[src/rtl/wb_pkg.sv]
// Shared select encodings, entry layout and register-index helper for the
// write-back stage buffer.
package wb_pkg;

    localparam logic [1:0] REG_SEL_MEM   = 2'd0;
    localparam logic [1:0] REG_SEL_ALU   = 2'd1;
    localparam logic [1:0] REG_SEL_IMM   = 2'd2;
    localparam logic [1:0] REG_SEL_PCINC = 2'd3;

    localparam logic [1:0] R7_SEL_IMM    = 2'd0;
    localparam logic [1:0] R7_SEL_MEM    = 2'd1;
    localparam logic [1:0] R7_SEL_PCIMM  = 2'd2;
    localparam logic [1:0] R7_SEL_ALU    = 2'd3;

    localparam int unsigned WB_DATA_W = 16;
    localparam int unsigned WB_NREG   = 8;
    localparam int unsigned WB_RD_W   = $clog2(WB_NREG);

    // Buffered entry at the default core configuration; the top re-declares
    // the same field order sized from its own parameters.
    typedef struct packed {
        logic [WB_RD_W-1:0]   rd;
        logic                 reg_we;
        logic                 r7_we;
        logic [WB_DATA_W-1:0] wdata;
        logic [WB_DATA_W-1:0] r7data;
    } wb_entry_t;

    function automatic int unsigned r7_index(input int unsigned nreg);
        return nreg - 1;
    endfunction

endpackage

[src/rtl/wb_fifo.sv]
// Generic in-order synchronous FIFO; push and pop may coincide when full.
// With WB_STAGE_BUF_FWD_EN defined, exposes entries oldest-first for lookup.
module wb_fifo #(
    parameter int unsigned WIDTH = 8,
    parameter int unsigned DEPTH = 2
) (
    input  logic                         clk,
    input  logic                         reset,
    input  logic                         push,
    input  logic [WIDTH-1:0]             din,
    input  logic                         pop,
    output logic [WIDTH-1:0]             dout,
    output logic                         empty,
    output logic                         full
`ifdef WB_STAGE_BUF_FWD_EN
    ,
    output logic [DEPTH-1:0][WIDTH-1:0]  ordered,
    output logic [DEPTH-1:0]             live
`endif
);

    localparam int unsigned PTR_W = $clog2(DEPTH);
    localparam int unsigned CNT_W = PTR_W + 1;

    logic [WIDTH-1:0] mem [DEPTH];
    logic [PTR_W-1:0] wptr;
    logic [PTR_W-1:0] rptr;
    logic [CNT_W-1:0] count;

    // Pointers wrap naturally because DEPTH is a power of two.
    always_ff @(posedge clk) begin
        if (!reset) begin
            wptr  <= '0;
            rptr  <= '0;
            count <= '0;
        end else begin
            if (push) wptr <= wptr + PTR_W'(1);
            if (pop)  rptr <= rptr + PTR_W'(1);
            case ({push, pop})
                2'b10:   count <= count + CNT_W'(1);
                2'b01:   count <= count - CNT_W'(1);
                default: count <= count;
            endcase
        end
    end

    always_ff @(posedge clk) begin
        if (push) mem[wptr] <= din;
    end

    assign dout  = mem[rptr];
    assign empty = (count == '0);
    assign full  = (count == CNT_W'(DEPTH));

`ifdef WB_STAGE_BUF_FWD_EN
    always_comb begin
        ordered = '0;
        live    = '0;
        for (int i = 0; i < DEPTH; i++) begin
            ordered[i] = mem[PTR_W'(rptr + PTR_W'(i))];
            live[i]    = (CNT_W'(i) < count);
        end
    end
`endif

endmodule

[src/rtl/wb_stage_buf.sv]
// Write-back stage: resolves MEM results at enqueue, buffers them in order and
// drains into the register file ports. WB_STAGE_BUF_FWD_EN adds a bypass lookup.
module wb_stage_buf
    import wb_pkg::*;
#(
    parameter int unsigned DATA_W = 16,
    parameter int unsigned NREG   = 8,
    parameter int unsigned DEPTH  = 2,
    parameter int unsigned CNT_W  = 32
) (
    input  logic                      clk,
    input  logic                      reset,
    input  logic                      in_valid,
    output logic                      in_ready,
    input  logic [DATA_W-1:0]         in_imm,
    input  logic [DATA_W-1:0]         in_mem,
    input  logic [DATA_W-1:0]         in_pcimm,
    input  logic [DATA_W-1:0]         in_alu,
    input  logic [DATA_W-1:0]         in_pcinc,
    input  logic [1:0]                in_reg_sel,
    input  logic [1:0]                in_r7_sel,
    input  logic [$clog2(NREG)-1:0]   in_rd,
    input  logic                      in_reg_we,
    input  logic                      in_r7_we,
    input  logic                      rf_ready,
    output logic                      rf_we,
    output logic [$clog2(NREG)-1:0]   rf_addr,
    output logic [DATA_W-1:0]         rf_data,
    output logic                      r7_we,
    output logic [DATA_W-1:0]         r7_data,
    output logic [CNT_W-1:0]          retire_count
`ifdef WB_STAGE_BUF_FWD_EN
    ,
    input  logic [$clog2(NREG)-1:0]   fwd_addr,
    output logic                      fwd_hit,
    output logic [DATA_W-1:0]         fwd_data
`endif
);

    localparam int unsigned RD_W = $clog2(NREG);
    localparam logic [RD_W-1:0] R7 = RD_W'(r7_index(NREG));

    typedef struct packed {
        logic [RD_W-1:0]   rd;
        logic              reg_we;
        logic              r7_we;
        logic [DATA_W-1:0] wdata;
        logic [DATA_W-1:0] r7data;
    } entry_t;

    localparam int unsigned ENTRY_W = $bits(entry_t);

    entry_t            enq;
    entry_t            head;
    logic [ENTRY_W-1:0] head_raw;
    logic              fire;
    logic              pop;
    logic              empty;
    logic              full;
    logic              nonempty;

    // Both data muxes resolve at enqueue so the buffer holds final write data.
    always_comb begin
        enq        = '0;
        enq.rd     = in_rd;
        enq.reg_we = in_reg_we;
        enq.r7_we  = in_r7_we;
        case (in_reg_sel)
            REG_SEL_MEM:   enq.wdata = in_mem;
            REG_SEL_ALU:   enq.wdata = in_alu;
            REG_SEL_IMM:   enq.wdata = in_imm;
            default:       enq.wdata = in_pcinc;
        endcase
        case (in_r7_sel)
            R7_SEL_IMM:    enq.r7data = in_imm;
            R7_SEL_MEM:    enq.r7data = in_mem;
            R7_SEL_PCIMM:  enq.r7data = in_pcimm;
            default:       enq.r7data = in_alu;
        endcase
    end

    assign in_ready = ~full | rf_ready;
    assign fire     = in_valid & in_ready;
    assign nonempty = ~empty;
    assign pop      = nonempty & rf_ready;

`ifdef WB_STAGE_BUF_FWD_EN
    logic [DEPTH-1:0][ENTRY_W-1:0] ordered;
    logic [DEPTH-1:0]              live;
`endif

    wb_fifo #(
        .WIDTH (ENTRY_W),
        .DEPTH (DEPTH)
    ) u_fifo (
        .clk     (clk),
        .reset   (reset),
        .push    (fire),
        .din     (enq),
        .pop     (pop),
        .dout    (head_raw),
        .empty   (empty),
        .full    (full)
`ifdef WB_STAGE_BUF_FWD_EN
        ,
        .ordered (ordered),
        .live    (live)
`endif
    );

    assign head = entry_t'(head_raw);

    // Data outputs are zeroed while empty so stale storage never leaks out.
    assign rf_addr = nonempty ? head.rd     : '0;
    assign rf_data = nonempty ? head.wdata  : '0;
    assign r7_data = nonempty ? head.r7data : '0;

    // A double write to R7 goes through the R7 port only.
    assign rf_we = pop & head.reg_we & ~(head.r7_we & (head.rd == R7));
    assign r7_we = pop & head.r7_we;

    always_ff @(posedge clk) begin
        if (!reset) begin
            retire_count <= '0;
        end else if (pop) begin
            retire_count <= retire_count + CNT_W'(1);
        end
    end

`ifdef WB_STAGE_BUF_FWD_EN
    // Oldest-to-newest scan so the newest matching entry wins.
    always_comb begin
        entry_t e;
        e        = '0;
        fwd_hit  = 1'b0;
        fwd_data = '0;
        for (int i = 0; i < DEPTH; i++) begin
            e = entry_t'(ordered[i]);
            if (live[i] && e.r7_we && (fwd_addr == R7)) begin
                fwd_hit  = 1'b1;
                fwd_data = e.r7data;
            end else if (live[i] && e.reg_we && (e.rd == fwd_addr)) begin
                fwd_hit  = 1'b1;
                fwd_data = e.wdata;
            end
        end
    end
`endif

endmodule

[config.mk]
export PLATFORM = ihp-sg13g2
export DESIGN_NAME = wb_stage_buf
export DESIGN_NICKNAME = d
export VERILOG_FILES = /design/src/rtl/wb_pkg.sv /design/src/rtl/wb_fifo.sv /design/src/rtl/wb_stage_buf.sv
export SDC_FILE = /design/constraint.sdc
export NUM_CORES = 1
export LEC_CHECK = 0
export BUFFER_PORTS_ARGS = -buffer_cell sg13g2_buf_4
export CAP_MARGIN = 20
export CORE_MARGIN = 20
export CORE_UTILIZATION = 25
export CTS_BUF_LIST = sg13g2_buf_8
export CTS_CLUSTER_SIZE = 4
export DETAILED_ROUTE_END_ITERATION = 10
export HOLD_SLACK_MARGIN = 0.15
export SYNTH_ARGS = -nofsm -noshare
export SYNTH_HDL_FRONTEND = slang
export SYNTH_SLANG_ARGS = --single-unit
[constraint.sdc]
create_clock -name clk -period 4 [get_ports clk]
set_clock_uncertainty 0.1 [all_clocks]
set_input_delay 1 -clock clk [delete_from_list [all_inputs] [get_ports clk]]
set_output_delay 1 -clock clk [all_outputs]
set_load 0.05 [all_outputs]
==> run metrics, run 1 <==
maximum clock path buffer count 2; unrepaired setup endpoints after global routing false; wire length on Metal2 15.3 mm; drt first-iter violations 217; Antenna diodes 0; CP required 2900 ps; Nets 906; minimum clock period approximately 2800 ps; vias per cell 5.44; Seq cells post-synth 111; Syn. warnings 1; IO buf count 162; Die Width 248 microns; Clock transition at path regs 40 ps; Worst IR Drop VDD about 3.0 mV; Hold Path Class register to register; core region area about 0.042 sq mm; HPWL after DPL ~21 mm; final wirelength roughly 25 mm; most numerous cell in the Yosys netlist dfrbpq_1; vias in the first global route 4892; Layout area overhead 32.8%; setup tns final 0 ps; mapped cell area 0.0108 sq mm; gpl congestion 0.507; hold buffers post-CTS 0; gr usage total 0.0561; Place WS 1310 ps; Post-CTS Setup Repair Bufs 0; cts repair resizes 0; crit path kind register to output port; outcome complete, but fails checks; Final Slew Violations 0; critical path arrival between 1500 and 2000 ps; pins over their fanout limit 1; violated checks max-fanout violations; DIE HEIGHT 248 microns; synth cell count leaders dfrbpq_1, mux2_1, nand2_1, a21oi_1, nand2b_1; Syn Inst Count 518; die area just over 0.06 sq mm; Num CTS Buffers 17; final core utilization 0.338; Power, Total just under 0.003 W; largest net degree at the start of global routing 17; WL Metal4 125 microns; Final setup viols 0; worst skew pair latency 240 ps; sequential cell area fraction in the yosys report 0.504; Final period util 0.688; root buffer selected by CTS buf_8; hold slack 216 ps; antenna viol nets, final 0; CTS tree built; Setup WS post-layout 1250 ps; predominant post-synthesis flop cell dfrbpq_1; Startpoint Class register; f_max 0.363 GHz; # H-tree levels 4; Rows 54; Vias between 4k and 5k; CP Capture Type output port; post-synth top area share 0.504; io pins about 160; largest cells by area after synthesis dfrbpq_1, mux2_1, mux4_1; number of remaining DRC errors 0; Tapcells 0; leading area contributor after synthesis dfrbpq_1; Slew @ Worst Pin 566 ps; relative slew slack 0.774; PwrDens 202 mW/mm^2; leakage power 1840 nW; total congestion overflow 0; Clock Sinks 111; Yosys cell types 29; fraction of layout cells with a size suffix above 1 0.224; DR WL/cell 31.4 microns; first-pass GRT wire length 37.9 mm; Initial Utilization 0.255; 1st-pass router iterations 4; Max Cap Viol 0; final hold violation count 0; critical-path maximum fanout 8; Mean Syn Cell Area 20.8 sq um; Metal3 wire length 10.0 mm; initial antenna violation count 0
## layout make-up
| type | count | area, sq um |
|---|---|---|
| inverter | 6 | 32.7 |
| multi-input combinational | 359 | 4960 |
| sequential | 111 | 5440 |
| clock inverter | 1 | 5.44 |
| timing repair buffer | 207 | 2680 |
| clock buffer | 17 | 401 |
| fill | 2710 | 28000 |
| tie | 111 | 806 |
## flip-flops by register name, indices dropped and copies added, names as in the netlist, named ones only
register and count:
u_fifo.rptr 1, u_fifo.count 2, retire_count 32, u_fifo.wptr 1, u_fifo.mem 74
## per-stage QoR
stage | instances | instance area (sq um)
finish | 812 | 14300
global route | 812 | 14300
CTS | 812 | 14300
detailed placement | 794 | 13900
global placement | 794 | 13900
floorplan | 628 | 11600
## cells in the final DEF, fill, tap and decap left out
master	count
nor2_1	35
tiehi	111
nor4_1	3
or3_1	6
nand3b_1	4
nand4_1	9
inv_1	7
nor4_2	2
a21oi_2	1
buf_1	45
nor3_1	5
mux4_1	32
mux2_1	74
and3_1	1
buf_8	17
and4_1	1
a21oi_1	45
buf_4	162
and2_1	1
dfrbpq_1	111
xnor2_1	12
nand2b_1	38
or2_1	1
o21ai_1	8
or4_1	1
nand2_1	51
nand3_1	11
xor2_1	17
nor2b_1	1
## worst max-delay path, cell delays in order (launching register included)
cell and delay (ps):
dfrbpq_1 280, buf_1 170, buf_1 130, buf_1 160, buf_1 170, buf_1 170, nand2_1 80, a21oi_1 100
buf_4 160
## routing by layer
metal	share of wire	GRT usage	vias up
Metal3	0.39	0.0818	27
Metal2	0.60	0.150	1977
Metal1	-	-	2417
Metal4	0.0049	0	0
Metal5	0	0	-
## kinds of logic after synthesis
kind of cell,count (synthesis),share of synthesized area
AND/OR/NAND/NOR,170,0.138
flip-flops,111,0.504
multiplexers,106,0.238
AO/OA/AOI/OAI,54,0.0459
buffers and inverters,47,0.0350
XOR/XNOR,29,0.0390
other,1,0.000673
## power breakdown
group          total [W]  internal (W)  switching (W)
registers        0.00183       0.00176      0.0000731
logic           0.000491      0.000264       0.000227
clock network   0.000574      0.000311       0.000261
total            0.00290       0.00233       0.000561
## worst paths after layout
path,startpoint,to,slack [ps],cells after the start
max,register,rf_data[9],1250,8
min reg2reg,u_fifo.mem[0][17],u_fifo.mem[0][17],220,1
min,u_fifo.mem[0][17],u_fifo.mem[0][17],220,1
max reg2reg,retire_count[7],retire_count[27],2070,6
Note: power is estimated with default switching activity, not from simulation.
==> inputs of run 2 (changes only) <==
- clock period: 4 -> 2.7 ns (I/O delays scaled with it)
==> run 2 against run 1 <==
Net effect:
- the flow still finishes with violations (max-fanout violations)
- global-route usage down 0.12 points
- non-clock buffer count up 6
- critical endpoint is now r7_data[3]
- register-to-register slack worse by 1100 ps
- flip-flop and latch count unchanged
==> run metrics, run 2 (same netlist as run 1, synthesis figures left out) <==
violated checks max-fanout violations; DR WL/cell 30.9 microns (-1.7%); Vias 4455 (+0.77%); Rows 54 (unchanged); hold buffers post-CTS 0 (unchanged); PwrDens 299 mW/mm^2 (+48%); core region area 0.0423 sq mm (unchanged); drt first-iter violations 154 (-29%); Startpoint Class register; crit path kind register to output port; io pins 163 (unchanged); 1st-pass router iterations 4 (unchanged); worst reg2reg path endpoint retire_count[10]; final hold violation count 0 (unchanged); # H-tree levels 4 (unchanged); Critical Path Max Stage Delay 270 ps (about the same); final wirelength 25.2 mm (-0.97%); Most common cell on crit path buf_1; CP Capture Type output port; fraction of layout cells with a size suffix above 1 0.227 (+0.00325); worst skew pair latency 230 ps (about the same); critical path arrival 1360 ps (-290 ps); Buf+Inv Stages, Crit Path 3 (-3); leakage power 1830 nW (-0.38%); commonest non-fill, non-tap cells in the layout buf_4, dfrbpq_1, tiehi; Clock transition at path regs 30 ps (about the same); maximum clock path buffer count 2 (unchanged); HPWL after DPL 21.2 mm (-1.6%); Final setup viols 0 (unchanged); initial antenna violation count 0 (unchanged); Die Width 248 microns (unchanged); max FFs per register 74 (unchanged); final core utilization 0.340 (+0.00120); antenna viol nets, final 0 (unchanged); Antenna diodes 0 (unchanged); Hold Path Class register to register; most common cell after layout, fill and taps aside buf_4; CTS tree built; R2R cell count 7 (+1); FF-to-FF setup slack 930 ps (-1140 ps); setup tns final 0 ps (unchanged); Critical Path Slowest Stage Cell nor2_1; Clock Sinks 111 (unchanged); vias in the first global route 4827 (-1.3%); number of remaining DRC errors 0 (unchanged); vias per cell 5.45 (about the same); total congestion overflow 0 (unchanged); Worst IR Drop VDD 4.94 mV (+64%); Initial Utilization 0.255 (unchanged); critical path depth 5 (-3); Top reg by flops u_fifo.mem; Critical Path End r7_data[3]; reg2reg start u_fifo.count[1]; Slew @ Worst Pin 506 ps (-60.7 ps); Top Registers u_fifo.mem (74), retire_count (32), u_fifo.count (2); Power, Total 0.00430 W (+48%); pins over their fanout limit 1 (unchanged); unrepaired setup endpoints after global routing false; worst setup path start u_fifo.count[0]; Num CTS Buffers 17 (unchanged); critical-path maximum fanout 8 (unchanged); crit-path cells nor2_1 -> buf_1 -> buf_1 -> a21oi_1 -> buf_4; first-pass GRT wire length 37.0 mm (-2.3%); gr usage total 0.0549 (-0.00119); f_max 0.469 GHz; outcome complete, but fails checks; Tapcells 0 (unchanged); DIE HEIGHT 248 microns (unchanged); Nets 912 (+0.66%); Worst path top cell family by delay buffers and inverters; die area 0.0614 sq mm (unchanged); Max Cap Viol 0 (unchanged); root buffer selected by CTS buf_8; Post-CTS Setup Repair Bufs 0 (unchanged); gpl congestion 0.509 (+0.28%); hold slack 216 ps (-0.0530 ps); cts repair resizes 0 (unchanged); Final period util 0.790; CP required 1920 ps (-980 ps); minimum clock period 2130 ps; largest net degree at the start of global routing 17 (unchanged); Layout area overhead 33.3%; relative slew slack 0.798 (+0.0242); IO buf count 162 (unchanged); Final Slew Violations 0 (unchanged)
[run 2: how the worst min path moves through the flow]
stage / slack, ps / depth (start not counted) / startpoint / end
after floorplan: 200 / 1 / u_fifo.mem[1][14] / u_fifo.mem[1][14]
after global placement: 210 / 2 / retire_count[31] / retire_count[31]
after detailed placement: 210 / 1 / u_fifo.mem[1][4] / u_fifo.mem[1][4]
after CTS: 220 / 1 / u_fifo.mem[0][25] / u_fifo.mem[0][25]
after global routing: 220 / 1 / u_fifo.mem[1][4] / u_fifo.mem[1][4]
final: 220 / 1 / u_fifo.mem[0][25] / u_fifo.mem[0][25]
[run 2: cell type report]
type | instances | area [sq um]
sequential | 111 | 5440
clock buffer | 17 | 401
multi-input combinational | 359 | 4960
inverter | 6 | 32.7
clock inverter | 1 | 5.44
fill | 2733 | 28000
tie | 111 | 806
timing repair buffer | 213 | 2730
[run 2: where the power goes]
part / internal (W) / switching (W) / total [W]
Clock: 0.000460 / 0.000388 / 0.000850
Combinational: 0.000393 / 0.000338 / 0.000731
Sequential: 0.00261 / 0.000107 / 0.00271
[run 2: worst reg2reg max path: cells and delay by family (launching register included)]
family / cells / stage delay, ps
flops: 1 / 190
xor+xnor: 1 / 130
buf+inv: 2 / 370
simple gates: 3 / 610
compound gates: 1 / 250
[run 2: per-stage QoR]
stage | area [sq um] | setup slack [ps] | instances
after CTS | 14400 | 477 | 818
after detailed placement | 14000 | 538 | 800
final | 14400 | 566 | 818
after global placement | 14000 | 614 | 800
after floorplan | 11600 | 659 | 628
after global routing | 14400 | 368 | 818
[run 2: metal layers]
metal	track usage	wire length, microns	vias up
Metal5	0	0	-
Metal4	0	191	0
Metal3	0.0804	10100	22
Metal2	0.147	15000	1994
Metal1	-	-	2439
==> inputs of run 3 (changes only) <==
- clock period: 2.7 -> 2.2 ns (I/O delays scaled with it)
==> run 3 against run 2 <==
Net effect:
- highest routed layer unchanged
- routed wire length down 0.25%
- clock-buffer cell count unchanged
- power up 23%
- largest power group unchanged
- combinational power up 23%
- die area unchanged
- the run still ends with max-fanout violations unresolved
- flip-flop and latch count unchanged
==> run metrics, run 3 (same netlist as run 1, synthesis figures left out) <==
total congestion overflow 0 (unchanged); CP Capture Type output port; PwrDens 366 mW/mm^2 (+23%); Cell Area, Placed 0.0140 sq mm (+0.29%); critical path depth 5 (unchanged); Num CTS Buffers 17 (unchanged); Metal2 Track Usage GR 0.147 (about the same); crit-path cells buf_1 -> buf_1 -> nand2_1 -> a21oi_1 -> buf_4; initial antenna violation count 0 (unchanged); Antenna diodes 0 (unchanged); hold buffers post-CTS 0 (unchanged); Critical Path Max Stage Delay 280 ps (about the same); CP required 1550 ps (-370 ps); Top reg by flops u_fifo.mem; Top Registers u_fifo.mem (74), retire_count (32), u_fifo.count (2); Sw Share 0.194 (+0.000444); io pins 163 (unchanged); Logic pwr share 0.170 (about the same); most common cell after layout, fill and taps aside buf_4; Tapcells 0 (unchanged); critical path arrival 1270 ps (-90 ps); first-pass GRT wire length 37.0 mm (about the same); Buf+Inv Stages, Crit Path 3 (unchanged); reg2reg start retire_count[15]; DIE HEIGHT 248 microns (unchanged); HPWL after DPL 21.3 mm (+0.48%); Worst IR Drop VDD 6.72 mV (+36%); gpl congestion 0.507 (-0.29%); Most common cell on crit path buf_1; DR WL/cell 30.7 microns (-0.61%); number of remaining DRC errors 0 (unchanged); cts repair resizes 0 (unchanged); Initial Utilization 0.255 (unchanged); Clock transition at path regs 30 ps (about the same); grt peak-use layer Metal2; max FFs per register 74 (unchanged); minimum clock period 1920 ps; worst skew pair latency 240 ps (about the same); unrepaired setup endpoints after global routing false; Place WS 341 ps (-197 ps); setup tns final 0 ps (unchanged); global-route track usage on Metal4 0 (unchanged); commonest non-fill, non-tap cells in the layout buf_4, dfrbpq_1, tiehi; CTS tree built; Clock power frac 0.198 (about the same); pins over their fanout limit 1 (unchanged); Max Cap Viol 0 (unchanged); Layout area overhead 33.6%; IO buf count 162 (unchanged); Power, Total 0.00528 W (+23%); Clock Sinks 111 (unchanged); wire length on Metal2 15.1 mm (+0.71%); Die Width 248 microns (unchanged); antenna viol nets, final 0 (unchanged); Hold Path Class register to register; non-filler instance count after layout 821 (+0.37%); gr usage total 0.0550 (+0.0000626); NetSw 0.00102 W (+23%); largest net degree at the start of global routing 17 (unchanged); outcome complete, but fails checks; # fillers 2703 (-1.1%); Metal3 Use GR 0.0806 (+0.000166); WL Metal4 147 microns (-23%); vias in the first global route 4838 (+0.23%); Vias 4435 (-0.45%); leakage power 1840 nW (+0.14%); maximum clock path buffer count 2 (unchanged); 1st-pass router iterations 4 (unchanged); Startpoint Class register; Reg power frac 0.632 (about the same); die area 0.0614 sq mm (unchanged); root buffer selected by CTS buf_8; FF-to-FF setup slack 600 ps (-330 ps); Critical Path Slowest Stage Cell dfrbpq_1; final hold violation count 0 (unchanged); fraction of layout cells with a size suffix above 1 0.231 (+0.00404); multi-input logic area 0.00496 sq mm (unchanged); vias per cell 5.40 (-0.81%); Internal 0.00425 W (+23%); Rows 54 (unchanged); placed cells 803 (+0.38%); Post-CTS Setup Repair Bufs 0 (unchanged); f_max a little over 0.5 GHz; Final period util 0.875; R2R cell count 6 (-1); Worst path top cell family by delay buffers and inverters; core region area 0.0423 sq mm (unchanged); Nets 915 (+0.33%); Final Slew Violations 0 (unchanged); worst reg2reg path endpoint retire_count[25]; Metal3 wire length 9.96 mm (-1.2%); Final Instance Area 0.0144 sq mm (+0.28%); # H-tree levels 4 (unchanged); final wirelength 25.2 mm (-0.25%); Final setup viols 0 (unchanged); Slew @ Worst Pin 274 ps (-232 ps); Critical Path End r7_data[13]; critical-path maximum fanout 8 (unchanged); violated checks max-fanout violations; crit path kind register to output port; drt first-iter violations 173 (+12%); Sequential Area 0.00544 sq mm (unchanged); relative slew slack 0.891 (+0.0925); Setup WS post-layout 276 ps (-290 ps)
[run 3: cell types whose count changed in the layout (fill, tap and decap cells not counted)]
cell and change:
buf_1 -1, buf_2 +2, buf_4 +2
[run 3: power by group through the flow]
stage / registers, W / clock network (W) / logic, W
after floorplan: 0.00331 / 0 / 0.000606
after global placement: 0.00336 / 0 / 0.000895
after detailed placement: 0.00337 / 0 / 0.000907
after CTS: 0.00334 / 0.00107 / 0.000913
after global routing: 0.00336 / 0.00114 / 0.000976
final: 0.00333 / 0.00104 / 0.000899
[run 3: metal layers]
layer / vias to the layer above / share of wire
Metal1: 2441 / -
Metal2: 1967 / 0.60
Metal3: 27 / 0.40
Metal4: 0 / 0.0058
Metal5: - / 0
[run 3: worst register-to-register path: cells and delay by family, from the launching register on]
family,cells,stage delay [ps]
simple gates,4,880
flops,1,230
buf+inv,1,180
compound gates,1,80
[run 3: final cells by class]
class,instances,area share
flip-flops and latches,111,0.377
tie cells,111,0.0559
clock inverters,1,0.000378
repair buffers,216,0.192
inverters,6,0.00227
clock buffers,17,0.0278
multi-input cells,359,0.344
[run 3: worst min path at each step]
stage / startpoint / to / slack (ps) / depth (start not counted)
floorplan: u_fifo.mem[1][14] / u_fifo.mem[1][14] / 200 / 1
global placement: retire_count[31] / retire_count[31] / 210 / 2
detailed placement: u_fifo.mem[0][3] / u_fifo.mem[0][3] / 210 / 1
CTS: u_fifo.mem[0][21] / u_fifo.mem[0][21] / 220 / 1
global route: u_fifo.mem[0][3] / u_fifo.mem[0][3] / 220 / 1
finish: u_fifo.mem[1][31] / u_fifo.mem[1][31] / 220 / 1
[run 3: per-stage QoR]
step / util / hold slack (ps)
CTS: 0.341 / 220
floorplan: - / 199
detailed placement: 0.331 / 210
global route: 0.341 / 223
finish: 0.341 / 216
global placement: 0.331 / 206
